### src/rtl/lu_pkg.sv
// Shared types for the logic-slot issue path: operation record and select encodings.
package lu_pkg;

    localparam int LU_SEL_W = 3;
    localparam int LU_WIDTH = 32;
    localparam int LU_TAG_W = 5;

    typedef struct packed {
        logic [LU_WIDTH-1:0] a;
        logic [LU_WIDTH-1:0] b;
        logic [LU_SEL_W-1:0] s;
        logic [LU_TAG_W-1:0] tag;
    } lu_op_t;

    // Select encodings understood by the logic unit and produced by the decoder.
    typedef enum logic [LU_SEL_W-1:0] {
        LU_SEL_AND  = 3'd0,
        LU_SEL_OR   = 3'd1,
        LU_SEL_XOR  = 3'd2,
        LU_SEL_NAND = 3'd3,
        LU_SEL_NOR  = 3'd4,
        LU_SEL_XNOR = 3'd5,
        LU_SEL_ANDN = 3'd6,
        LU_SEL_PASA = 3'd7
    } lu_sel_e;

    function automatic int lu_op_bits(input int width, input int tag_w);
        return 2 * width + LU_SEL_W + tag_w;
    endfunction

endpackage

### src/rtl/lu_fifo.sv
// Circular buffer holding decoded logic operations between decoder and output register.
module lu_fifo #(
    parameter int DW    = 72,
    parameter int DEPTH = 4
) (
    input  logic                       clk,
    input  logic                       rst,
    input  logic                       push_i,
    input  logic                       pop_i,
    input  logic                       flush_i,
    input  logic [DW-1:0]              wdata_i,
    output logic [DW-1:0]              rdata_o,
    output logic [$clog2(DEPTH):0]     count_o,
    output logic                       full_o,
    output logic                       empty_o
);
    localparam int PTR_W = $clog2(DEPTH);
    localparam int CNT_W = PTR_W + 1;

    logic [DW-1:0]    mem_q [DEPTH];
    logic [PTR_W-1:0] wr_ptr_q, rd_ptr_q;
    logic [CNT_W-1:0] count_q;

    assign full_o  = (count_q == CNT_W'(DEPTH));
    assign empty_o = (count_q == '0);
    assign count_o = count_q;
    assign rdata_o = mem_q[rd_ptr_q];

    always_ff @(posedge clk) begin
        if (push_i && !flush_i) begin
            mem_q[wr_ptr_q] <= wdata_i;
        end
    end

    // Pointers wrap naturally since DEPTH is a power of two.
    always_ff @(posedge clk or posedge rst) begin
        if (rst) begin
            wr_ptr_q <= '0;
            rd_ptr_q <= '0;
            count_q  <= '0;
        end else if (flush_i) begin
            wr_ptr_q <= '0;
            rd_ptr_q <= '0;
            count_q  <= '0;
        end else begin
            if (push_i) wr_ptr_q <= wr_ptr_q + PTR_W'(1);
            if (pop_i)  rd_ptr_q <= rd_ptr_q + PTR_W'(1);
            case ({push_i, pop_i})
                2'b10:   count_q <= count_q + CNT_W'(1);
                2'b01:   count_q <= count_q - CNT_W'(1);
                default: count_q <= count_q;
            endcase
        end
    end

endmodule

### src/rtl/lu_issue_stage.sv
// Issue stage feeding the logic unit: FIFO plus registered output stage.
// Optional input-to-output bypass on an empty stage: LU_ISSUE_BYPASS_EN.
module lu_issue_stage
    import lu_pkg::*;
#(
    parameter int WIDTH = 32,
    parameter int DEPTH = 4,
    parameter int TAG_W = 5
) (
    input  logic                   clk,
    input  logic                   rst,
    input  logic                   in_valid,
    output logic                   in_ready,
    input  logic [WIDTH-1:0]       in_a,
    input  logic [WIDTH-1:0]       in_b,
    input  logic [LU_SEL_W-1:0]    in_s,
    input  logic [TAG_W-1:0]       in_tag,
    input  logic                   flush,
    output logic                   lu_valid,
    input  logic                   lu_ready,
    output logic [WIDTH-1:0]       lu_a,
    output logic [WIDTH-1:0]       lu_b,
    output logic [LU_SEL_W-1:0]    lu_s,
    output logic [TAG_W-1:0]       lu_tag,
    output logic [$clog2(DEPTH):0] count
);
    localparam int OP_W = lu_op_bits(WIDTH, TAG_W);

    logic [OP_W-1:0] in_op, fifo_rdata;
    logic [OP_W-1:0] lu_op_d, lu_op_q;
    logic            lu_valid_d, lu_valid_q;
    logic            fifo_full, fifo_empty;
    logic            load, bypass, push, pop;

    assign in_op    = {in_a, in_b, in_s, in_tag};
    assign in_ready = !fifo_full;
    assign load     = !lu_valid_q || lu_ready;

`ifdef LU_ISSUE_BYPASS_EN
    assign bypass = fifo_empty && load && in_valid && !flush;
`else
    assign bypass = 1'b0;
`endif

    assign push = in_valid && in_ready && !flush && !bypass;
    assign pop  = load && !fifo_empty && !flush;

    lu_fifo #(
        .DW    (OP_W),
        .DEPTH (DEPTH)
    ) u_fifo (
        .clk     (clk),
        .rst     (rst),
        .push_i  (push),
        .pop_i   (pop),
        .flush_i (flush),
        .wdata_i (in_op),
        .rdata_o (fifo_rdata),
        .count_o (count),
        .full_o  (fifo_full),
        .empty_o (fifo_empty)
    );

    // FIFO head has precedence over bypass so ordering is preserved.
    always_comb begin
        lu_valid_d = lu_valid_q;
        lu_op_d    = lu_op_q;
        if (flush) begin
            lu_valid_d = 1'b0;
        end else if (load) begin
            if (!fifo_empty) begin
                lu_valid_d = 1'b1;
                lu_op_d    = fifo_rdata;
            end else if (bypass) begin
                lu_valid_d = 1'b1;
                lu_op_d    = in_op;
            end else begin
                lu_valid_d = 1'b0;
            end
        end
    end

    always_ff @(posedge clk or posedge rst) begin
        if (rst) begin
            lu_valid_q <= 1'b0;
            lu_op_q    <= '0;
        end else begin
            lu_valid_q <= lu_valid_d;
            lu_op_q    <= lu_op_d;
        end
    end

    assign lu_valid = lu_valid_q;
    assign {lu_a, lu_b, lu_s, lu_tag} = lu_op_q;

endmodule

### config.mk
export PLATFORM = ihp-sg13g2
export DESIGN_NAME = lu_issue_stage
export DESIGN_NICKNAME = d
export VERILOG_FILES = /design/src/rtl/lu_pkg.sv /design/src/rtl/lu_fifo.sv /design/src/rtl/lu_issue_stage.sv
export SDC_FILE = /design/constraint.sdc
export NUM_CORES = 1
export LEC_CHECK = 0
export BUFFER_PORTS_ARGS = -buffer_cell sg13g2_buf_2
export CAP_MARGIN = 20
export CORE_ASPECT_RATIO = 1.2
export CORE_MARGIN = 25
export CORE_UTILIZATION = 30
export DETAILED_ROUTE_END_ITERATION = 10
export PLACE_DENSITY = 0.5
export SYNTH_ARGS = -nofsm -noshare
export SYNTH_HDL_FRONTEND = slang
export SYNTH_SLANG_ARGS = --single-unit
export TNS_END_PERCENT = 5
### constraint.sdc
create_clock -name clk -period 2.23 [get_ports clk]
set_input_delay 0.223 -clock clk [delete_from_list [all_inputs] [get_ports clk]]
set_output_delay 0.223 -clock clk [all_outputs]
set_load 0.03 [all_outputs]
==> results of run 1 <==
==> area by class of cell <==
type	count	area, um2
sequential	368	18030
clock buffer	57	2586
multi-input combinational	478	9745
inverter	3	16.33
timing repair buffer	265	2308
fill	5840	62060
tie	288	2090
==> synthesized netlist by cell type <==
cell type / n / share of area [%]
dfrbpq_1: 368 / 61
mux2_1: 360 / 22
mux4_1: 72 / 9.4
buf_8: 25 / 2.0
buf_16: 15 / 2.3
buf_4: 11 / 0.54
buf_1: 8 / 0.20
a21oi_1: 7 / 0.22
buf_2: 5 / 0.15
nor2b_1: 5 / 0.15
nor2_1: 4 / 0.099
nor3_1: 4 / 0.12
xnor2_1: 4 / 0.20
inv_1: 3 / 0.056
nand2_1: 3 / 0.074
o21ai_1: 3 / 0.093
and2_1: 2 / 0.062
nand2b_1: 2 / 0.062
nand3_1: 2 / 0.062
nand3b_1: 2 / 0.087
a21o_1: 1 / 0.043
a21oi_2: 1 / 0.049
a221oi_1: 1 / 0.049
and4_1: 1 / 0.049
nand2b_2: 1 / 0.049
nor2_2: 1 / 0.037
nor3_2: 1 / 0.056
nor4_1: 1 / 0.037
tiehi: 1 / 0.025
==> per-layer routing <==
metal | wire [um] | GRT usage (%)
Metal5 | 0 | 0
Metal2 | 25820 | 11.59
Metal3 | 26620 | 9.708
Metal4 | 278 | 0
==> flip-flops by register name, summed over array words and instances, names as in the netlist <==
name / count
u_fifo.rd_ptr_q: 2
u_fifo.mem_q: 288
lu_op_q: 72
u_fifo.wr_ptr_q: 2
u_fifo.count_o: 3
lu_valid: 1
==> critical path, delay by kind of cell, from the launching register on <==
family,cells,cell delay (ns)
AOI/OAI and AO/OA,1,0.10
buffers and inverters,2,0.59
DFF,1,0.19
muxes,1,0.23
and+or+nand+nor,2,0.22
==> worst paths after layout <==
kind                                   start             endpoint  slack [ns]  cells past startpoint
setup reg to reg           u_fifo.count_o[0]   u_fifo.mem_q[1][6]        0.78                      6
max in group asynchronous                rst          lu_op_q[13]        1.35                      5
hold reg to reg                  lu_op_q[47]          lu_op_q[47]        0.31                      1
setup / recovery           u_fifo.count_o[0]   u_fifo.mem_q[1][6]        0.78                      6
min in group asynchronous                rst          lu_op_q[32]        0.43                      3
hold / removal                      in_a[18]  u_fifo.mem_q[1][58]        0.15                      2
==> cells in the final DEF (no fill, tap or decap), types with 2 or more instances in the layout <==
cell | Yosys | routed
dfrbpq_1 | 368 | 368
mux2_1 | 360 | 360
tiehi | 1 | 288
buf_2 | 5 | 179
buf_1 | 8 | 79
mux4_1 | 72 | 72
buf_16 | 15 | 57
a21oi_1 | 7 | 7
buf_4 | 11 | 6
nor2b_1 | 5 | 5
nor3_1 | 4 | 4
nor2_1 | 4 | 4
xnor2_1 | 4 | 4
inv_1 | 3 | 3
o21ai_1 | 3 | 3
nand2_1 | 3 | 3
nand2b_1 | 2 | 2
and2_1 | 2 | 2
nand3_1 | 2 | 2
nand3b_1 | 2 | 2
==> kinds of logic (layout without fill, tap and decap cells) <==
kind of cell / Yosys count / in the layout / share of synthesized area (%)
and+or+nand+nor: 29 / 29 / 0.9527
AOI/OAI and AO/OA: 13 / 13 / 0.4516
xor gates and xnor gates: 4 / 4 / 0.1980
other: 1 / 288 / 0.02474
muxes: 432 / 432 / 31.62
buffers and inverters: 67 / 325 / 5.283
DFF: 368 / 368 / 61.47
==> per-stage QoR <==
stage / cells / total power [mW] / util (%) / hold WS (ns) / worst slack [ns]
floorplan: 1201 / 14.73 / - / 0.2986 / 0.4112
global placement: 1402 / 15.85 / 33.24 / 0.3074 / 0.6116
detailed placement: 1402 / 15.89 / 33.24 / 0.3085 / 0.6480
CTS: 1459 / 21.63 / 35.91 / 0.08180 / 0.7004
global route: 1459 / 22.21 / 35.91 / 0.08175 / 0.6369
finish: 1459 / 21.39 / 35.91 / 0.1526 / 0.7765
==> where the power goes <==
group / internal [mW] / switching [mW]
Combinational: 1.85 / 1.46
Sequential: 11.7 / 0.699
Clock: 3.72 / 1.96
Total: 17.3 / 4.12
==> flow_summary.json, run 1 <==
{
  "fin_area_um2": 34770,
  "placementRows": 90,
  "clk_latency_ns": 0.28,
  "cp-start-kind": "register",
  "post-cts-setup-buffers": 0,
  "critPathMaxStageDelay_ns": 0.33,
  "cts_max_level": 3,
  "p_per_area_nw_per_um2": 615.2,
  "placed_cell_area_um2": 32190,
  "root_buffer": "buf_16",
  "coreArea_um2": 96830,
  "hpwl_um": 40580,
  "post_cts_resized": 0,
  "die_h_um": 392.5,
  "place_congestion": 0.5050,
  "drive_above_1_share_pct": 16.93,
  "antenna_found_initial": 0,
  "via_count": 8323,
  "crit_type": "register to register",
  "slowest_stage": "buf_1",
  "cts.sinks": 368,
  "slew_violations": 0,
  "crit_top_cell": "buf_1",
  "grt_pass1_vias": 9749,
  "via_per_inst": 5.705,
  "yosysUniqueCellTypes": 29,
  "min_period_ns": 1.454,
  "worst_ep_required_time_ns": 2.39,
  "maxCapViolCount": 0,
  "syn_avg_cell_area_um2": 32.09,
  "ir_drop_mv": 3.947,
  "hp-class": "primary input to register",
  "first_pass_iters": 4,
  "antennaDiodeCount": 0,
  "drtIter0Drc": 238,
  "yosysWarnings": 1,
  "portBuffers": 153,
  "cp-end-kind": "register",
  "holdBufCountCts": 0,
  "clkTransAtPathRegs_ns": 0.02,
  "fin_crit_sh_pct": 65.18,
  "routed_wl_um": 52720,
  "tapCellCount": 0,
  "io_pins": 154,
  "clockBufferDepth": 3,
  "die_width_um": 335.4,
  "drc_errors": 0,
  "cp.arrival_ns": 1.62,
  "rsz0062_at_grt": "no",
  "ys_ff_latch": 368,
  "synthCells": 914,
  "wl_per_cell_um": 36.13,
  "cts_tree": "built",
  "outcome": "complete, no violations",
  "antenna_left": 0,
  "die-area_um2": 131700,
  "hold_viol_final": 0,
  "grt_max_degree": 9,
  "crit_chain": "nor2_2, a21oi_2, nand3b_1, buf_1, buf_1, mux2_1",
  "fin_nets": 1536,
  "path_max_fanout": 8,
  "relSlewSlack_pct": 81.90,
  "grt_overflow": 0,
  "setup_violations": 0,
  "grt_pass1_wl_um": 77700,
  "netlist_area_um2": 29330,
  "cts_buffers": 55,
  "grt.total_usage_pct": 5.291,
  "start_util_pct": 30.29,
  "ys_seq_area_share_pct": 61.47,
  "fmax_mhz": 688.0,
  "tns_ns": 0,
  "drv_fanout": 0,
  "fin_skew_ns": 0.005242,
  "p_leak_nw": 4128,
  "syn2layout_area_growth_pct": 18.56,
  "worst_pin_slew_ns": 0.4540
}
Power figures use the tool's default switching activity.
==> inputs of run 2 (changes only) <==
Clock period 2.23 ns to 1.4 ns, I/O delays scaled along.
==> flow_summary.json, run 2 (synthesis gave the netlist of run 1 again) <==
{
  "r2r_setup_slack_ns": 0.13,
  "worst_pin_slew_ns": 0.2455,
  "timing.critical_path.to": "u_fifo.mem_q[1][56]",
  "syn2layout_area_growth_pct": 20.82,
  "clkTransAtPathRegs_ns": 0.03,
  "slew_violations": 0,
  "hp-class": "primary input to register",
  "coreArea_um2": 96830,
  "fin_crit_sh_pct": 90.74,
  "cts_buffers": 55,
  "grt.total_usage_pct": 5.287,
  "ir_drop_mv": 9.253,
  "drive_above_1_share_pct": 19.23,
  "r2r_end": "u_fifo.mem_q[1][56]",
  "antennaDiodeCount": 0,
  "outcome": "complete, no violations",
  "grt_pass1_wl_um": 78230,
  "fin_area_um2": 35440,
  "die_width_um": 335.4,
  "cp.arrival_ns": 1.44,
  "power_mw": 34.15,
  "final_cells": 1482,
  "reg2reg_from": "u_fifo.count_o[1]",
  "grt_overflow": 0,
  "setup_violations": 0,
  "timing.hold.ws_ns": 0.06974,
  "largest-register": "u_fifo.mem_q",
  "first_pass_iters": 4,
  "maxCapViolCount": 0,
  "mostFrequentLayoutCell": "dfrbpq_1",
  "drc_errors": 0,
  "p_per_area_nw_per_um2": 963.8,
  "wl_metal4_um": 57,
  "seq_area_um2": 18030,
  "min_period_ns": 1.270,
  "placementRows": 90,
  "via_count": 8419,
  "die_h_um": 392.5,
  "crit_type": "register to register",
  "wl_metal3_um": 26330,
  "start_util_pct": 30.29,
  "cp-startpoint": "u_fifo.count_o[1]",
  "wl_per_cell_um": 35.25,
  "drtIter0Drc": 259,
  "cts.sinks": 368,
  "largest_reg_flops": 288,
  "layout_common_cells": "dfrbpq_1, mux2_1, tiehi",
  "metal2_length_um": 25860,
  "p_leak_nw": 4099,
  "tapCellCount": 0,
  "path_max_fanout": 8,
  "post-cts-setup-buffers": 0,
  "dpl.cell_count": 1410,
  "fin_nets": 1559,
  "cts_tree": "built",
  "relSlewSlack_pct": 90.21,
  "grt_pass1_vias": 9971,
  "fmax_mhz": 787.2,
  "tns_ns": 0,
  "hold_viol_final": 0,
  "worst_ep_required_time_ns": 1.57,
  "rsz0062_at_grt": "no",
  "r2r_cells": 6,
  "multiInputGateArea_um2": 9745,
  "clockBufferDepth": 3,
  "hpwl_um": 39390,
  "cts_max_level": 3,
  "via_per_inst": 5.681,
  "drv_fanout": 0,
  "antenna_found_initial": 0,
  "nFillCells": 5824,
  "root_buffer": "buf_16",
  "fin_skew_ns": 0.006224,
  "die-area_um2": 131700,
  "cp-end-kind": "register",
  "grt_max_degree": 9,
  "cp-start-kind": "register",
  "placed_cell_area_um2": 32600,
  "portBuffers": 153,
  "place_congestion": 0.5073,
  "io_pins": 154,
  "antenna_left": 0,
  "clk_latency_ns": 0.29,
  "routed_wl_um": 52240
}
-- run 2: cell types whose count changed in the layout (fill, tap and decap cells not counted), sizes merged --
cell         previous run  this run
buf                   322       330
dlygate4sd3             0        15
-- run 2: how the worst min path moves through the flow --
stage	cells past startpoint	start	slack (ns)	end
2_1_floorplan	2	flush	0.25	lu_valid
3_3_place_gp	1	lu_op_q[48]	0.31	lu_op_q[48]
3_5_place_dp	1	lu_op_q[67]	0.31	lu_op_q[67]
4_1_cts	2	in_a[5]	0.005	u_fifo.mem_q[0][45]
5_1_grt	2	in_a[6]	0.00007	u_fifo.mem_q[0][46]
6_report	2	in_a[24]	0.07	u_fifo.mem_q[3][64]
-- run 2: power breakdown --
part | total, mW | switching, mW | internal (mW)
Sequential | 19.7 | 1.09 | 18.6
Combinational | 5.37 | 2.34 | 3.03
Clock | 9.05 | 3.13 | 5.92
-- run 2: layout make-up --
| cell class | instances | share of cell area (%) |
|---|---|---|
| clock buffers | 57 | 7.296 |
| flip-flops and latches | 368 | 50.88 |
| multi-input cells | 478 | 27.50 |
| repair buffers | 288 | 8.377 |
| inverters | 3 | 0.05120 |
| tie cells | 288 | 5.899 |
-- run 2: metrics by stage --
stage / util (%) / setup WS [ns]
2_1_floorplan: - / 0.2153
3_3_place_gp: 33.67 / 0.08795
3_5_place_dp: 33.67 / 0.07205
4_1_cts: 36.34 / 0.07550
5_1_grt: 36.59 / 0.01611
6_report: 36.59 / 0.1297
-- run 2: critical path, stage by stage, from the launching register on --
cell	delay [ns]
dfrbpq_1	0.23
nor2_2	0.07
a21oi_2	0.10
nand3b_1	0.19
buf_2	0.21
buf_2	0.19
mux2_1	0.16
-- run 2: timing repair --
| item | in CTS | in global routing |
|---|---|---|
| resized for setup | 0 | 1 |
| hold buffers | 0 | 15 |
| endpoints found under the setup margin | 0 | 4 |
| hold endpoints to repair | 0 | 35 |
-- run 2: layer usage --
metal	share of wire, %	global-route usage (%)
Metal2	49	11.76
Metal3	50	9.555
Metal4	0.11	0
Metal5	0	0
==> inputs of run 3 (changes only) <==
Settings changed: BUFFER_PORTS_ARGS -buffer_cell sg13g2_buf_2 to -buffer_cell sg13g2_buf_1, CAP_MARGIN 20 to 10.
==> flow_summary.json, run 3 (synthesis gave the netlist of run 1 again) <==
{
  "die-area_um2": 131700,
  "routed_wl_um": 52100,
  "first_pass_iters": 4,
  "p_per_area_nw_per_um2": 963.1,
  "r2r_setup_slack_ns": 0.13,
  "io_pins": 154,
  "wl_metal4_um": 79,
  "setup_violations": 0,
  "ir_drop_mv": 8.043,
  "hold_depth": 2,
  "maxCapViolCount": 0,
  "clk_latency_ns": 0.28,
  "grt.total_usage_pct": 5.223,
  "fin_nets": 1554,
  "preCtsSetupSlack_ns": 0.03935,
  "hp-class": "primary input to register",
  "hold_path_startpoint": "in_tag[4]",
  "via_per_inst": 5.721,
  "path_max_fanout": 8,
  "fin_skew_ns": 0.006635,
  "layout_setup_ws_ns": 0.1312,
  "hpwl_um": 39930,
  "seq_area_um2": 18030,
  "grt_pass1_wl_um": 77320,
  "mostFrequentLayoutCell": "dfrbpq_1",
  "clockBufferDepth": 3,
  "min_period_ns": 1.269,
  "timing.hold.ws_ns": 0.08770,
  "cts.sinks": 368,
  "fmax_mhz": 788.2,
  "outcome": "complete, no violations",
  "rsz0062_at_grt": "no",
  "final_cells": 1477,
  "die_width_um": 335.4,
  "tns_ns": 0,
  "grt_overflow": 0,
  "p_leak_nw": 4105,
  "grt_max_degree": 9,
  "reg2reg_from": "u_fifo.count_o[0]",
  "tapCellCount": 0,
  "cp.arrival_ns": 1.43,
  "cp-start-kind": "register",
  "metal2_length_um": 25740,
  "layout_common_cells": "dfrbpq_1, mux2_1, tiehi",
  "wl_per_cell_um": 35.27,
  "worst_pin_slew_ns": 0.3035,
  "drv_fanout": 0,
  "cts_buffers": 55,
  "placed_cell_area_um2": 32560,
  "relSlewSlack_pct": 87.90,
  "grt_pass1_vias": 9826,
  "coreArea_um2": 96830,
  "nFillCells": 5840,
  "antenna_found_initial": 0,
  "slew_violations": 0,
  "root_buffer": "buf_16",
  "dpl.cell_count": 1419,
  "antennaDiodeCount": 0,
  "cp-end-kind": "register",
  "placementRows": 90,
  "drtIter0Drc": 234,
  "largest_reg_flops": 288,
  "portBuffers": 153,
  "r2r_end": "u_fifo.mem_q[2][57]",
  "syn2layout_area_growth_pct": 19.89,
  "post_cts_resized": 0,
  "hold_path_end": "u_fifo.mem_q[3][4]",
  "cts_max_level": 3,
  "hold_viol_final": 0,
  "final_util_pct": 36.31,
  "fin_crit_sh_pct": 90.63,
  "wl_metal3_um": 26280,
  "drc_errors": 0,
  "die_h_um": 392.5,
  "r2r_cells": 7,
  "start_util_pct": 30.29,
  "antenna_left": 0,
  "largest-register": "u_fifo.mem_q",
  "drive_above_1_share_pct": 9.208,
  "multiInputGateArea_um2": 9745,
  "worst_ep_required_time_ns": 1.57,
  "place_congestion": 0.5088,
  "fin_area_um2": 35160,
  "power_mw": 33.87,
  "crit_type": "register to register",
  "cts_tree": "built",
  "via_count": 8450,
  "clkTransAtPathRegs_ns": 0.03
}
[run 3: worst max-delay path: stages, from the launching register on]
cell and delay [ns]:
dfrbpq_1 0.23, nor2_2 0.11, a21oi_2 0.10, nand3b_1 0.06, buf_4 0.11, buf_4 0.14, buf_1 0.20, mux2_1 0.20
[run 3: how the worst max path moves through the flow]
| stage | cells after the start | startpoint | end |
|---|---|---|---|
| floorplan | 7 | u_fifo.count_o[0] | u_fifo.mem_q[0][10] |
| global placement | 7 | flush | u_fifo.mem_q[2][13] |
| detailed placement | 7 | flush | u_fifo.mem_q[2][66] |
| CTS | 6 | u_fifo.count_o[0] | u_fifo.mem_q[2][12] |
| global route | 6 | u_fifo.count_o[0] | u_fifo.mem_q[1][23] |
| finish | 7 | u_fifo.count_o[0] | u_fifo.mem_q[2][57] |
[run 3: layout make-up]
cell class	count	share of cell area [%]
Clock buffer	57	7.353
Inverter	3	0.05160
Multi-Input combinational cell	478	27.71
Sequential cell	368	51.27
Timing Repair Buffer	283	7.668
Tie cell	288	5.944
[run 3: layer usage]
| metal | part of all wire [%] | track usage [%] | up-vias |
|---|---|---|---|
| Metal1 | - | - | 4613 |
| Metal2 | 49 | 11.54 | 3822 |
| Metal3 | 50 | 9.501 | 15 |
| Metal4 | 0.15 | 0 | 0 |
| Metal5 | 0 | 0 | - |
[run 3: timing repair]
item / in CTS / in global routing
setup buffers: 0 / 1
setup endpoints to repair: 0 / 12
hold buffers: 0 / 0
[run 3: where the power goes]
| group | switching (mW) | internal, mW | total (mW) |
|---|---|---|---|
| logic | 2.34 | 2.79 | 5.13 |
| registers | 1.06 | 18.6 | 19.7 |
| clock network | 3.11 | 5.92 | 9.03 |
